--- config.mk ---
export PLATFORM = ihp-sg13g2
export DESIGN_NAME = truth_table_scanner_flat
export DESIGN_NICKNAME = d
export VERILOG_FILES = /design/src/rtl/truth_table_scanner_if.sv /design/src/rtl/truth_table_scanner.sv /design/src/flat_wrapper.sv
export SDC_FILE = /design/constraint.sdc
export NUM_CORES = 1
export LEC_CHECK = 0
export BUFFER_PORTS_ARGS = -buffer_cell sg13g2_buf_2
export CAP_MARGIN = 30
export CORE_MARGIN = 30
export CORE_UTILIZATION = 30
export CTS_CLUSTER_SIZE = 4
export DETAILED_ROUTE_END_ITERATION = 6
export GPL_TIMING_DRIVEN = 0
export PLACE_DENSITY_LB_ADDON = 0.08
export REMOVE_ABC_BUFFERS = 1
export SETUP_SLACK_MARGIN = 0.1
export SLEW_MARGIN = 10
export SYNTH_ARGS = -nofsm -noshare
export SYNTH_HDL_FRONTEND = slang
export SYNTH_SLANG_ARGS = --single-unit
--- constraint.sdc ---
create_clock -name CLK -period 1.1 [get_ports CLK]
set_input_delay 0.11 -clock CLK [delete_from_list [all_inputs] [get_ports CLK]]
set_output_delay 0.11 -clock CLK [all_outputs]
set_load 0.01 [all_outputs]
--- src/rtl/truth_table_scanner_if.sv ---
// Handshake and stimulus bundle between a scan controller, the truth table
// scanner and the 3-input circuit under test.
//   START, ABORT        : controller -> scanner (start a scan / abandon it)
//   A, B, C             : scanner -> circuit under test (vector bits 2..0)
//   Z                   : circuit under test -> scanner
//   BUSY, DONE          : scanner status (scan running / one-cycle completion)
//   TT, PASS, FAIL_IDX  : captured truth table and its verdict
// master = controller side, slave = scanner side.
interface truth_table_scanner_if;
  logic       START;
  logic       ABORT;
  logic       A;
  logic       B;
  logic       C;
  logic       Z;
  logic       BUSY;
  logic       DONE;
  logic [7:0] TT;
  logic       PASS;
  logic [2:0] FAIL_IDX;

  modport master (
    output START, ABORT, Z,
    input  A, B, C, BUSY, DONE, TT, PASS, FAIL_IDX
  );

  modport slave (
    input  START, ABORT, Z,
    output A, B, C, BUSY, DONE, TT, PASS, FAIL_IDX
  );
endinterface

--- src/rtl/truth_table_scanner.sv ---
// Exhaustive truth-table scanner for a 3-input combinational circuit.
// Drives {A,B,C} through vectors 0..7, holding each for DWELL cycles, samples
// Z on the last cycle of each vector into TT[index], and on completion
// compares TT against EXPECTED, reporting PASS and the lowest mismatching
// vector index in FAIL_IDX.
// Ports:
//   CLK    : system clock, rising edge
//   RST_N  : asynchronous active-low reset
//   bus    : truth_table_scanner_if.slave (START/ABORT/Z in; A/B/C, BUSY,
//            DONE, TT, PASS, FAIL_IDX out)
// Parameters:
//   DWELL    : cycles each vector is held before Z is sampled (1..15)
//   EXPECTED : golden truth table, bit i = expected Z for vector i
module truth_table_scanner #(
  parameter int         DWELL    = 1,
  parameter logic [7:0] EXPECTED = 8'hB7
) (
  input logic                   CLK,
  input logic                   RST_N,
  truth_table_scanner_if.slave  bus
);

  typedef enum logic [1:0] {
    IDLE   = 2'd0,
    DRIVE  = 2'd1,
    FINISH = 2'd2
  } state_t;

  localparam logic [3:0] CNT_LAST = 4'(DWELL - 1);

  state_t     state;
  logic [2:0] idx;
  logic [3:0] cnt;
  logic [2:0] vec;
  logic       busy;
  logic       done;
  logic [7:0] tt;
  logic       pass;
  logic [2:0] fail_idx;
  logic [7:0] tt_sampled;

  // Lowest set bit of the mismatch mask; 0 when there is no mismatch.
  function automatic logic [2:0] lowest_set(input logic [7:0] v);
    logic [2:0] r;
    r = 3'd0;
    for (int i = 7; i >= 0; i--) begin
      if (v[i]) r = 3'(i);
    end
    return r;
  endfunction

  // Table as it will look after the current vector's sample lands, so the
  // verdict on the last sample edge already includes bit 7.
  always_comb begin
    tt_sampled      = tt;
    tt_sampled[idx] = bus.Z;
  end

  always_ff @(posedge CLK or negedge RST_N) begin
    if (!RST_N) begin
      state    <= IDLE;
      idx      <= 3'd0;
      cnt      <= 4'd0;
      vec      <= 3'd0;
      busy     <= 1'b0;
      done     <= 1'b0;
      tt       <= 8'h00;
      pass     <= 1'b0;
      fail_idx <= 3'd0;
    end else begin
      case (state)
        IDLE: begin
          done <= 1'b0;
          if (bus.START) begin
            state    <= DRIVE;
            busy     <= 1'b1;
            idx      <= 3'd0;
            cnt      <= 4'd0;
            vec      <= 3'd0;
            tt       <= 8'h00;
            pass     <= 1'b0;
            fail_idx <= 3'd0;
          end
        end

        DRIVE: begin
          if (bus.ABORT) begin
            // Abort beats a coinciding sample edge; partial TT is kept.
            state    <= IDLE;
            busy     <= 1'b0;
            vec      <= 3'd0;
            idx      <= 3'd0;
            cnt      <= 4'd0;
            pass     <= 1'b0;
            fail_idx <= 3'd0;
          end else if (cnt == CNT_LAST) begin
            tt  <= tt_sampled;
            cnt <= 4'd0;
            if (idx != 3'd7) begin
              idx <= idx + 3'd1;
              vec <= idx + 3'd1;
            end else begin
              state    <= FINISH;
              busy     <= 1'b0;
              done     <= 1'b1;
              pass     <= (tt_sampled == EXPECTED);
              fail_idx <= lowest_set(tt_sampled ^ EXPECTED);
            end
          end else begin
            cnt <= cnt + 4'd1;
          end
        end

        FINISH: begin
          // START is not looked at here; a held START restarts from IDLE.
          state <= IDLE;
          done  <= 1'b0;
          vec   <= 3'd0;
          idx   <= 3'd0;
        end

        default: begin
          state <= IDLE;
          busy  <= 1'b0;
          done  <= 1'b0;
          vec   <= 3'd0;
        end
      endcase
    end
  end

  assign bus.A        = vec[2];
  assign bus.B        = vec[1];
  assign bus.C        = vec[0];
  assign bus.BUSY     = busy;
  assign bus.DONE     = done;
  assign bus.TT       = tt;
  assign bus.PASS     = pass;
  assign bus.FAIL_IDX = fail_idx;

endmodule

--- src/flat_wrapper.sv ---
// flat-port wrapper written by rule: the top's interface ports become plain ports
module truth_table_scanner_flat 
#(
  parameter int         DWELL    = 1,
  parameter logic [7:0] EXPECTED = 8'hB7
)
  (CLK, RST_N, bus_START, bus_ABORT, bus_Z, bus_A, bus_B, bus_C, bus_BUSY, bus_DONE, bus_TT, bus_PASS, bus_FAIL_IDX);
  truth_table_scanner_if bus_i ();
  input logic CLK;
  input logic RST_N;
  input wire logic [$bits(bus_i.START)-1:0] bus_START;
  input wire logic [$bits(bus_i.ABORT)-1:0] bus_ABORT;
  input wire logic [$bits(bus_i.Z)-1:0] bus_Z;
  output wire logic [$bits(bus_i.A)-1:0] bus_A;
  output wire logic [$bits(bus_i.B)-1:0] bus_B;
  output wire logic [$bits(bus_i.C)-1:0] bus_C;
  output wire logic [$bits(bus_i.BUSY)-1:0] bus_BUSY;
  output wire logic [$bits(bus_i.DONE)-1:0] bus_DONE;
  output wire logic [$bits(bus_i.TT)-1:0] bus_TT;
  output wire logic [$bits(bus_i.PASS)-1:0] bus_PASS;
  output wire logic [$bits(bus_i.FAIL_IDX)-1:0] bus_FAIL_IDX;
  assign bus_i.START = bus_START;
  assign bus_i.ABORT = bus_ABORT;
  assign bus_i.Z = bus_Z;
  assign bus_A = bus_i.A;
  assign bus_B = bus_i.B;
  assign bus_C = bus_i.C;
  assign bus_BUSY = bus_i.BUSY;
  assign bus_DONE = bus_i.DONE;
  assign bus_TT = bus_i.TT;
  assign bus_PASS = bus_i.PASS;
  assign bus_FAIL_IDX = bus_i.FAIL_IDX;
  truth_table_scanner #(.DWELL(DWELL), .EXPECTED(EXPECTED)) u_core (.CLK(CLK), .RST_N(RST_N), .bus(bus_i));
endmodule
==> flow_summary_export.csv, run 1 <==
group,metric,value,unit
yosys,synth_top_area_share,42.55,%
yosys,synth_ff_type,"dfrbpq_1",
timing,drv_slew,0,
worst_setup_path,cp_slowest_cell,"dfrbpq_2",
worst_setup_path,reg2reg_from,"u_core.state[1]",
floorplanning,start_util,30.66,%
yosys,yosys.area_share.simple,27.40,%
timing,fmax,887.8,MHz
floorplanning,taps,0,
placement,gp_congestion,0.4939,
finish,final_core_util,40.64,%
finish,diodes,0,
power,ir_worst_vdd,4046,µV
finish,area_growth,32.55,%
worst_setup_path,slowest_delay,200,ps
timing,finalClockSkew,3.460,ps
yosys,netlist_top_cells_count,"42 x o21ai_1, 26 x dfrbpq_1, 16 x nand2b_1",
finish,drive_above_1_share,27.27,%
clock_network,clkSinkCount,26,
global_route,grt_pass1_vias,1756,
timing,setup_tns,-51.72,ps
yosys,synth_most_common_cell,"o21ai_1",
yosys,yosysSeqAreaShare,42.55,%
worst_setup_path,crit_chain,"buf_8, nand2b_2, buf_8, buf_16, nand2b_2, nor2_2, nand3_1, o21ai_1",
floorplanning,num_rows,26,
floorplanning,fp.coreArea,9765,µm²
run,maxCapViolations,0,
yosys,synth-seq-cells,26,
outcome,status,"complete, but fails checks",
timing,setup_violations,4,
yosys,synth_mux_area_share,3.031,%
worst_setup_path,worstPathMaxFanout,4,
clock_network,cts_root_buf,"buf_4",
yosys,ys_types,31,
routing,wl,7.335,mm
timing,fin_ws,-26.39,ps
global_route,grt_max_degree,9,
worst_setup_path,cp-start-kind,"flip-flop",
power,p_per_area,617.3,nW/µm²
timing,drv_fanout,0,
placement,dpl.cell_count,232,
clock_network,numCtsBuffers,5,
timing,rsz0062_at_grt,"true",
routing,drt_iter0_drc,96,
global_route,grtUsageTotal,3.850,%
global_route,antenna_found_initial,0,
yosys,post-synth-top-area-cell,"dfrbpq_1",
min_path,worstHoldStart,"bus_ABORT",
floorplanning,die-height,159.9,µm
timing,finalHoldViolations,0,
global_route,grt_overflow,0,
finish,final-instance-count-excl-fill,286,
yosys,avgSynthCellArea,14.75,µm²
routing,drtPass1Iterations,4,
floorplanning,die_area,25570,µm²
clock_network,cts_tree,"built",
timing,slew_headroom,90.99,%
worst_setup_path,arrival,1200,ps
finish,fin_nets,291,
clock_network,clock_latency,200,ps
worst_setup_path,worstSetupPathType,"reg2reg",
yosys,syn_area,2994,µm²
floorplanning,io_pins,22,
routing,ant_nets,0,
yosys,synthTopCellsByArea,"dfrbpq_1 43%, o21ai_1 13%, nand2b_1 4.8%, nand2_1 3.4%, nand3_1 3.3%",
power,p_leak,385.9,nW
outcome,violations,"negative setup slack",
routing,vias,1736,
yosys,synth_comb_area_leader,"simple AND/OR/NAND/NOR gates",
routing,viasPerCell,6.070,
placement,dp_hpwl,5.270,mm
clock_network,cts_max_level,2,
timing,fin_crit,1126,ps
worst_setup_path,reg2regPathDepth,8,
power,power.total,2.450,mW
worst_setup_path,worstSetupStartpoint,"u_core.state[1]",
worst_setup_path,end_kind,"flip-flop",
global_route,grt_pass1_wl,11.38,mm
clock_network,clk_pin_slew,50,ps
worst_setup_path,crit_required,1170,ps
placement,io_buffers,21,
min_path,hp-class,"in2reg",
routing,drcViolationCount,0,
yosys,netlist_instances,203,
yosys,synth_compound_area_share,20.72,%
floorplanning,die_x,159.9,µm
timing,tightest_slew,225.9,ps
clock_network,clockBufferDepth,2,
timing,period_share,102.4,%
yosys,synth_xor_xnor_area_share,0,%
min_path,holdPathStages,2,
yosys,yosys_warnings,1,
routing,wl_per_cell,25.65,µm
==> worst max-delay path, delay by kind of cell, from the launching register on <==
family | cells | cell delay (ps)
compound gates | 1 | 120
flops | 1 | 200
buf+inv | 3 | 230
simple gates | 4 | 450
==> logic make-up (layout without fill, tap and decap cells) <==
logic type | Yosys count | count (layout)
muxes | 5 | 5
buffers and inverters | 20 | 103
DFF | 26 | 26
AOI/OAI and AO/OA | 64 | 64
and+or+nand+nor | 88 | 88
==> final timing paths <==
check / end / slack, ps
hold / removal: u_core.idx[2] / 120
setup / recovery: u_core.bus.TT[4] / -30
setup reg to reg: u_core.bus.TT[4] / -30
max in group asynchronous: u_core.bus.PASS / 610
hold reg to reg: u_core.bus.FAIL_IDX[1] / 290
min in group asynchronous: u_core.idx[2] / 360
==> cell usage in the layout, fill, tap and decap left out <==
cell type,synthesis,final
nand4_1,3,3
inv_1,10,11
nand2_2,0,4
buf_16,0,2
a221oi_1,2,2
nor2b_2,1,3
and2_1,6,6
nand3_1,11,11
nand2b_1,16,16
nor2_1,12,11
or2_1,5,5
nor4_2,1,1
nor2_2,3,4
nor3_1,2,2
nor3_2,1,1
mux2_1,5,5
a21oi_2,2,6
buf_4,3,7
buf_8,2,12
a22oi_1,6,6
o21ai_1,42,42
a21oi_1,10,6
and4_1,1,1
buf_2,4,25
dfrbpq_2,0,9
nand2b_2,2,2
nor2b_1,6,4
or4_2,1,1
buf_1,1,45
inv_4,0,1
nand2_1,14,10
nand3b_1,1,1
and3_1,2,2
dfrbpq_1,26,17
a21o_1,2,2
==> report_power, final <==
group	switching [mW]	internal [mW]	total, mW
Combinational	0.314	0.347	0.660
Sequential	0.0398	1.36	1.40
Clock	0.211	0.174	0.386
Total	0.565	1.88	2.45
==> layer usage <==
metal / up-vias / global-route usage [%] / wire, µm
Metal1: 894 / - / -
Metal2: 801 / 9.394 / 3999
Metal3: 41 / 6.336 / 3225
Metal4: 0 / 0 / 111
Metal5: - / 0 / 0
==> timing repair <==
action	in CTS	in global routing
setup endpoints to repair	24	24
setup buffers	43	4
pin swaps	33	14
hold buffers	0	0
resized for setup	57	10
==> registers in the layout, summed over array words and instances, names as in the netlist <==
register	cells
u_core.bus.BUSY	1
u_core.bus.DONE	1
u_core.bus.FAIL_IDX	3
u_core.bus.PASS	1
u_core.bus.TT	8
u_core.cnt	4
u_core.idx	3
u_core.state	2
u_core.vec	3
==> final cells by class <==
cell class                      instances  area [µm²]
Fill cell                             622        5797
Multi-Input combinational cell        157        1579
Sequential cell                        26        1290
Timing Repair Buffer                   86       956.2
Clock buffer                            5       72.58
Inverter                               10       59.88
Clock inverter                          2       10.89
==> per-stage QoR <==
stage / area [µm²] / hold WS (ps) / setup slack [ps]
floorplan: 2859 / 192.2 / 15.42
global placement: 3050 / 274.4 / -329.4
detailed placement: 3181 / 273.4 / -382.3
CTS: 3886 / 113.5 / -16.58
global route: 3968 / 121.6 / -94.96
finish: 3968 / 123.2 / -26.39
(Power assumes the default switching activity.)
==> inputs of run 2 (changes only) <==
--- a/config.mk
+++ b/config.mk
@@ -5,6 +5,7 @@
 export SDC_FILE = /design/constraint.sdc
 export NUM_CORES = 1
 export LEC_CHECK = 0
+export ABC_AREA = 1
 export BUFFER_PORTS_ARGS = -buffer_cell sg13g2_buf_2
 export CAP_MARGIN = 30
 export CORE_MARGIN = 30
==> run 2 against run 1 <==
The run still ends with negative setup slack unresolved. Via count is 22% lower. Worst setup slack worse by 22 ps. Hold slack improved by 60 ps. First-iteration DRC count fell by 52%. Core utilization increased by 0.81 points. Combinational power grew 140%. Highest routed layer unchanged.
==> flow_summary_export.csv, run 2 <==
group,metric,value,unit
yosys,yosys_warnings,1,
finish,diodes,0,
outcome,status,"complete, but fails checks",
worst_setup_path,worstSetupStartpoint,"u_core.cnt[2]",
yosys,synth_ff_type,"dfrbpq_1",
floorplanning,die_area,23000,µm²
timing,setup_tns,-51.20,ps
worst_setup_path,slowest_delay,190,ps
worst_setup_path,path_common_cell,"buf_1",
timing,setup_violations,2,
yosys,synthTopCellsByArea,"dfrbpq_1 51%, nand2_1 8.6%, o21ai_1 7.6%, nand3_1 5.8%, inv_1 4.5%",
placement,dp_hpwl,3.894,mm
placement,placedInstanceArea,2738,µm²
global_route,metal4_usage,0,%
power,p_leak,316.4,nW
floorplanning,io_pins,22,
yosys,syn_area,2520,µm²
timing,tightest_slew,257.1,ps
timing,drv_slew,0,
global_route,antenna_found_initial,0,
timing,fin_crit,1148,ps
finish,layout_common_cells,"49 x buf_1, 24 x buf_2, 21 x o21ai_1",
finish,postLayoutCellArea,3429,µm²
power,p_clk_share,10.7,%
outcome,violations,"negative setup slack",
worst_setup_path,arrival,1230,ps
global_route,use_metal2,7.996,%
worst_setup_path,cp_slowest_cell,"dfrbpq_2",
global_route,grtUsagemetal3,5.290,%
clock_network,cts_tree,"built",
placement,gp_congestion,0.4977,
worst_setup_path,worstPathMaxFanout,2,
routing,ant_nets,0,
worst_setup_path,worstSetupPathType,"reg2reg",
finish,largest_reg_flops,8,
timing,slew_headroom,89.75,%
floorplanning,num_rows,24,
global_route,top_usage_layer,"Metal2",
clock_network,numCtsBuffers,5,
run,maxCapViolations,0,
floorplanning,fp.coreArea,8274,µm²
power,internal_power,2.581,mW
finish,fin_nets,260,
worst_setup_path,cp-start-kind,"flip-flop",
yosys,synth_most_common_cell,"nand2_1",
yosys,yosysSeqAreaShare,50.54,%
finish,drive_above_1_share,36.47,%
floorplanning,taps,0,
finish,area_growth,36.07,%
timing,fmax,870.8,MHz
power,p_sw,1.121,mW
yosys,post-synth-top-area-cell,"dfrbpq_1",
worst_setup_path,crit_chain,"nor2_2, nand3_1, nor2_2, buf_1, buf_1, buf_1, buf_1, buf_1, buf_1, a21oi_2, nor2_2",
power,ir_worst_vdd,8208,µV
clock_network,hold_buffers,0,
finish,fillers,549,
clock_network,cts_max_level,2,
placement,io_buffers,21,
power,switching_share,30.29,%
global_route,grt_max_degree,9,
timing,drv_fanout,0,
yosys,netlist_instances,171,
floorplanning,start_util,30.46,%
yosys,ys_types,22,
yosys,avgSynthCellArea,14.74,µm²
yosys,synth_top_area_share,50.54,%
timing,finalClockSkew,6.458,ps
clock_network,cts_root_buf,"buf_4",
clock_network,clk_pin_slew,50,ps
global_route,grt_overflow,0,
timing,fin_ws,-48.33,ps
yosys,synth-seq-cells,26,
clock_network,clkSinkCount,26,
floorplanning,die-height,151.7,µm
power,p_comb_share,42.8,%
routing,viasPerCell,5.290,
routing,wl,5.702,mm
floorplanning,die_x,151.7,µm
routing,drt_iter0_drc,46,
min_path,hp-class,"in2reg",
worst_setup_path,reg2reg_from,"u_core.cnt[2]",
power,seq_power_share,46.5,%
clock_network,clock_latency,200,ps
yosys,netlist_top_cells_count,"30 x nand2_1, 26 x dfrbpq_1, 21 x inv_1, 21 x o21ai_1, 16 x nand3_1",
worst_setup_path,end_kind,"flip-flop",
global_route,grtUsageTotal,3.247,%
routing,vias,1349,
clock_network,clockBufferDepth,2,
power,p_per_area,1080,nW/µm²
timing,finalHoldViolations,0,
global_route,grt_pass1_wl,8.438,mm
finish,layout_commonest_cell,"buf_1",
worst_setup_path,cp_top_family,"buffers and inverters",
routing,drcViolationCount,0,
worst_setup_path,crit_required,1180,ps
timing,period_share,104.4,%
worst_setup_path,cp_num_buf_inv,6,
global_route,grt_pass1_vias,1344,
routing,wl_per_cell,22.36,µm
min_path,worstHoldStart,"bus_ABORT",
routing,drtPass1Iterations,4,
timing,rsz0062_at_grt,"true",
placement,pre_cts_slack,-202.8,ps
[run 2: layout make-up]
type | instances | area, µm² | area share, %
clock buffers | 5 | 72.58 | 2.116
repair buffers | 78 | 734.8 | 21.43
clock inverters | 2 | 10.89 | 0.3175
multi-input cells | 116 | 1136 | 33.12
flip-flops and latches | 26 | 1288 | 37.57
inverters | 28 | 186.9 | 5.450
[run 2: path summary, 6_finish.rpt]
path | to | slack, ps | cells past startpoint
worst min register to register | u_core.bus.DONE | 300 | 2
max in group asynchronous | u_core.bus.TT[6] | 560 | 3
worst max register to register | u_core.bus.DONE | -50 | 11
worst max-delay path | u_core.bus.DONE | -50 | 11
min in group asynchronous | u_core.idx[2] | 390 | 3
worst min-delay path | u_core.idx[1] | 180 | 4
[run 2: power groups by stage]
stage | Clock, mW | Sequential (mW) | Combinational [mW]
floorplan | 0 | 1.74 | 0.588
global placement | 0 | 1.73 | 0.890
global route | 0.440 | 1.74 | 1.73
detailed placement | 0 | 1.73 | 0.917
CTS | 0.410 | 1.73 | 1.39
finish | 0.394 | 1.72 | 1.59
[run 2: worst reg2reg max path: cells and delay by family, from the launching register on]
| kind | cells | stage delay (ps) |
|---|---|---|
| AOI/OAI and AO/OA | 1 | 60 |
| buffers and inverters | 6 | 440 |
| DFF | 1 | 190 |
| and+or+nand+nor | 4 | 340 |
[run 2: logic make-up (layout without fill, tap and decap cells)]
family | count (synthesis) | after routing | synth area share (%)
AOI/OAI and AO/OA | 29 | 29 | 10.66
buffers and inverters | 29 | 113 | 7.775
muxes | 2 | 2 | 1.440
and+or+nand+nor | 85 | 85 | 29.59
DFF | 26 | 26 | 50.54
[run 2: metrics by stage]
stage / instances / hold slack [ps] / utilization, % / total power [mW]
4_1_cts: 237 / 174.8 / 38.86 / 3.522
2_1_floorplan: 170 / 207.0 / - / 2.325
3_5_place_dp: 198 / 275.2 / 33.09 / 2.648
5_1_grt: 255 / 193.8 / 41.45 / 3.906
3_3_place_gp: 191 / 281.6 / 32.48 / 2.619
6_report: 255 / 183.5 / 41.45 / 3.702
[run 2: per-layer routing]
layer   vias to the layer above  wire, µm  part of all wire (%)
Metal5                        -         0                     0
Metal4                        0        68                   1.2
Metal3                       21      2476                    43
Metal2                      588      3156                    55
Metal1                      740         -                     -
[run 2: repair_timing]
action                                  CTS  global route
setup buffers                            32            18
gates resized for setup                  29            20
pin swaps                                17            24
endpoints found under the setup margin   21            22
==> inputs of run 3 (changes only) <==
--- a/config.mk
+++ b/config.mk
@@ -5,11 +5,10 @@
 export SDC_FILE = /design/constraint.sdc
 export NUM_CORES = 1
 export LEC_CHECK = 0
-export ABC_AREA = 1
 export BUFFER_PORTS_ARGS = -buffer_cell sg13g2_buf_2
 export CAP_MARGIN = 30
 export CORE_MARGIN = 30
-export CORE_UTILIZATION = 30
+export CORE_UTILIZATION = 25
 export CTS_CLUSTER_SIZE = 4
 export DETAILED_ROUTE_END_ITERATION = 6
 export GPL_TIMING_DRIVEN = 0
==> run 3 against run 2 <==
Global-route usage grew 0.41 points. The run still ends with negative setup slack unresolved. Largest cell class is now multi-input gates. Routed wire length grew 36%. Final area grew 14%.
==> flow_summary_export.csv, run 3 (synthesized netlist as in run 1, its figures left out) <==
group,metric,value,unit
finish,postLayoutCellArea,3906,µm²
placement,gp_congestion,0.4844,
clock_network,cts_root_buf,"buf_4",
power,ir_worst_vdd,6666,µV
placement,dp_hpwl,5.471,mm
floorplanning,die_x,169.4,µm
finish,final-instance-count-excl-fill,284,
routing,drcViolationCount,0,
finish,final_core_util,33.87,%
finish,area_growth,30.48,%
timing,finalClockSkew,7.857,ps
finish,fillers,779,
timing,hold_ws,114.0,ps
worst_setup_path,cp-start-kind,"flip-flop",
timing,fin_crit,1108,ps
timing,slew_headroom,89.95,%
routing,vias,1675,
worst_setup_path,crit_required,1190,ps
timing,drv_slew,0,
floorplanning,die_area,28710,µm²
timing,rsz0062_at_grt,"true",
placement,placedInstanceArea,3173,µm²
timing,finalHoldViolations,0,
worst_setup_path,worstPathMaxFanout,2,
routing,wl_per_cell,27.35,µm
placement,dpl.cell_count,231,
floorplanning,start_util,25.96,%
timing,fmax,902.7,MHz
floorplanning,taps,0,
routing,wl_metal3,3.256,mm
clock_network,clk_pin_slew,50,ps
clock_network,clockBufferDepth,2,
worst_setup_path,worstSetupPathType,"reg2reg",
timing,fin_ws,-7.841,ps
global_route,grt_overflow,0,
timing,setup_violations,1,
run,maxCapViolations,0,
routing,dr_wl_metal4,64,µm
finish,drive_above_1_share,27.46,%
clock_network,clock_latency,200,ps
clock_network,cts_tree,"built",
finish,layout_common_cells,"42 x o21ai_1, 40 x buf_1, 30 x buf_2",
floorplanning,io_pins,22,
finish,largest_reg_flops,8,
routing,ant_nets,0,
timing,drv_fanout,0,
finish,fin_nets,289,
power,p_per_area,615.3,nW/µm²
global_route,grt_pass1_wl,11.78,mm
clock_network,cts_max_level,2,
timing,period_share,100.7,%
routing,wl,7.766,mm
global_route,grt_max_degree,9,
routing,drt-metal2-wl,4.445,mm
routing,drt_iter0_drc,93,
worst_setup_path,r2r_slack,-8,ps
global_route,grt_pass1_vias,1781,
timing,tightest_slew,252.0,ps
outcome,violations,"negative setup slack",
routing,drtPass1Iterations,4,
floorplanning,fp.coreArea,11530,µm²
clock_network,clkSinkCount,26,
power,p_leak,497.2,nW
finish,diodes,0,
worst_setup_path,end_kind,"flip-flop",
global_route,antenna_found_initial,0,
global_route,grtUsageTotal,3.660,%
finish,layout_commonest_cell,"o21ai_1",
placement,io_buffers,21,
min_path,hp-class,"in2reg",
clock_network,numCtsBuffers,5,
worst_setup_path,arrival,1190,ps
routing,viasPerCell,5.898,
outcome,status,"complete, but fails checks",
floorplanning,num_rows,28,
floorplanning,die-height,169.4,µm
placement,pre_cts_slack,-371.1,ps
==> run 3: power breakdown <==
group | internal, mW | switching, mW
Combinational | 0.299 | 0.303
Clock | 0.174 | 0.226
Sequential | 1.36 | 0.0375
Total | 1.84 | 0.567
==> run 3: what timing repair did <==
item,CTS,global route
setup buffers,43,3
hold buffers,0,0
gates cloned,0,0
endpoints found under the setup margin,24,22
pin swaps,28,11
endpoints found under the hold margin,0,0
resized for setup,45,8
==> run 3: area by class of cell <==
cell class / count / area [µm²] / share of cell area (%)
multi-input cells: 157 / 1569 / 40.18
flip-flops and latches: 26 / 1290 / 33.02
repair buffers: 84 / 909.0 / 23.27
clock buffers: 5 / 72.58 / 1.858
inverters: 10 / 54.43 / 1.393
clock inverters: 2 / 10.89 / 0.2787
==> run 3: worst paths after layout <==
path	startpoint	to	depth (start not counted)
max in group asynchronous	RST_N	u_core.idx[2]	3
setup / recovery	u_core.cnt[3]	u_core.bus.FAIL_IDX[0]	6
hold reg to reg	u_core.bus.DONE	u_core.bus.DONE	2
setup reg to reg	u_core.cnt[3]	u_core.bus.FAIL_IDX[0]	6
min in group asynchronous	RST_N	u_core.vec[2]	2
hold / removal	bus_ABORT	u_core.idx[2]	2
==> run 3: critical path: stages (launching register included) <==
cell and delay (ps):
dfrbpq_2 200, or4_2 270, buf_8 90, nor2_2 70
nand3_1 130, a221oi_1 130, or2_1 100
==> run 3: routing by layer <==
layer   vias to the layer above  part of all wire, %  track usage, %
Metal1                      892                    -               -
Metal2                      773                   57           9.519
Metal3                       10                   42           5.549
Metal4                        0                 0.82               0
Metal5                        -                    0               0
==> run 3: through the flow <==
stage / setup TNS, ps / power (mW)
final: -7.841 / 2.404
after CTS: -8.762 / 2.408
after floorplan: 0 / 1.673
after global routing: -525.8 / 2.512
after global placement: -3827 / 1.822
after detailed placement: -3808 / 1.845
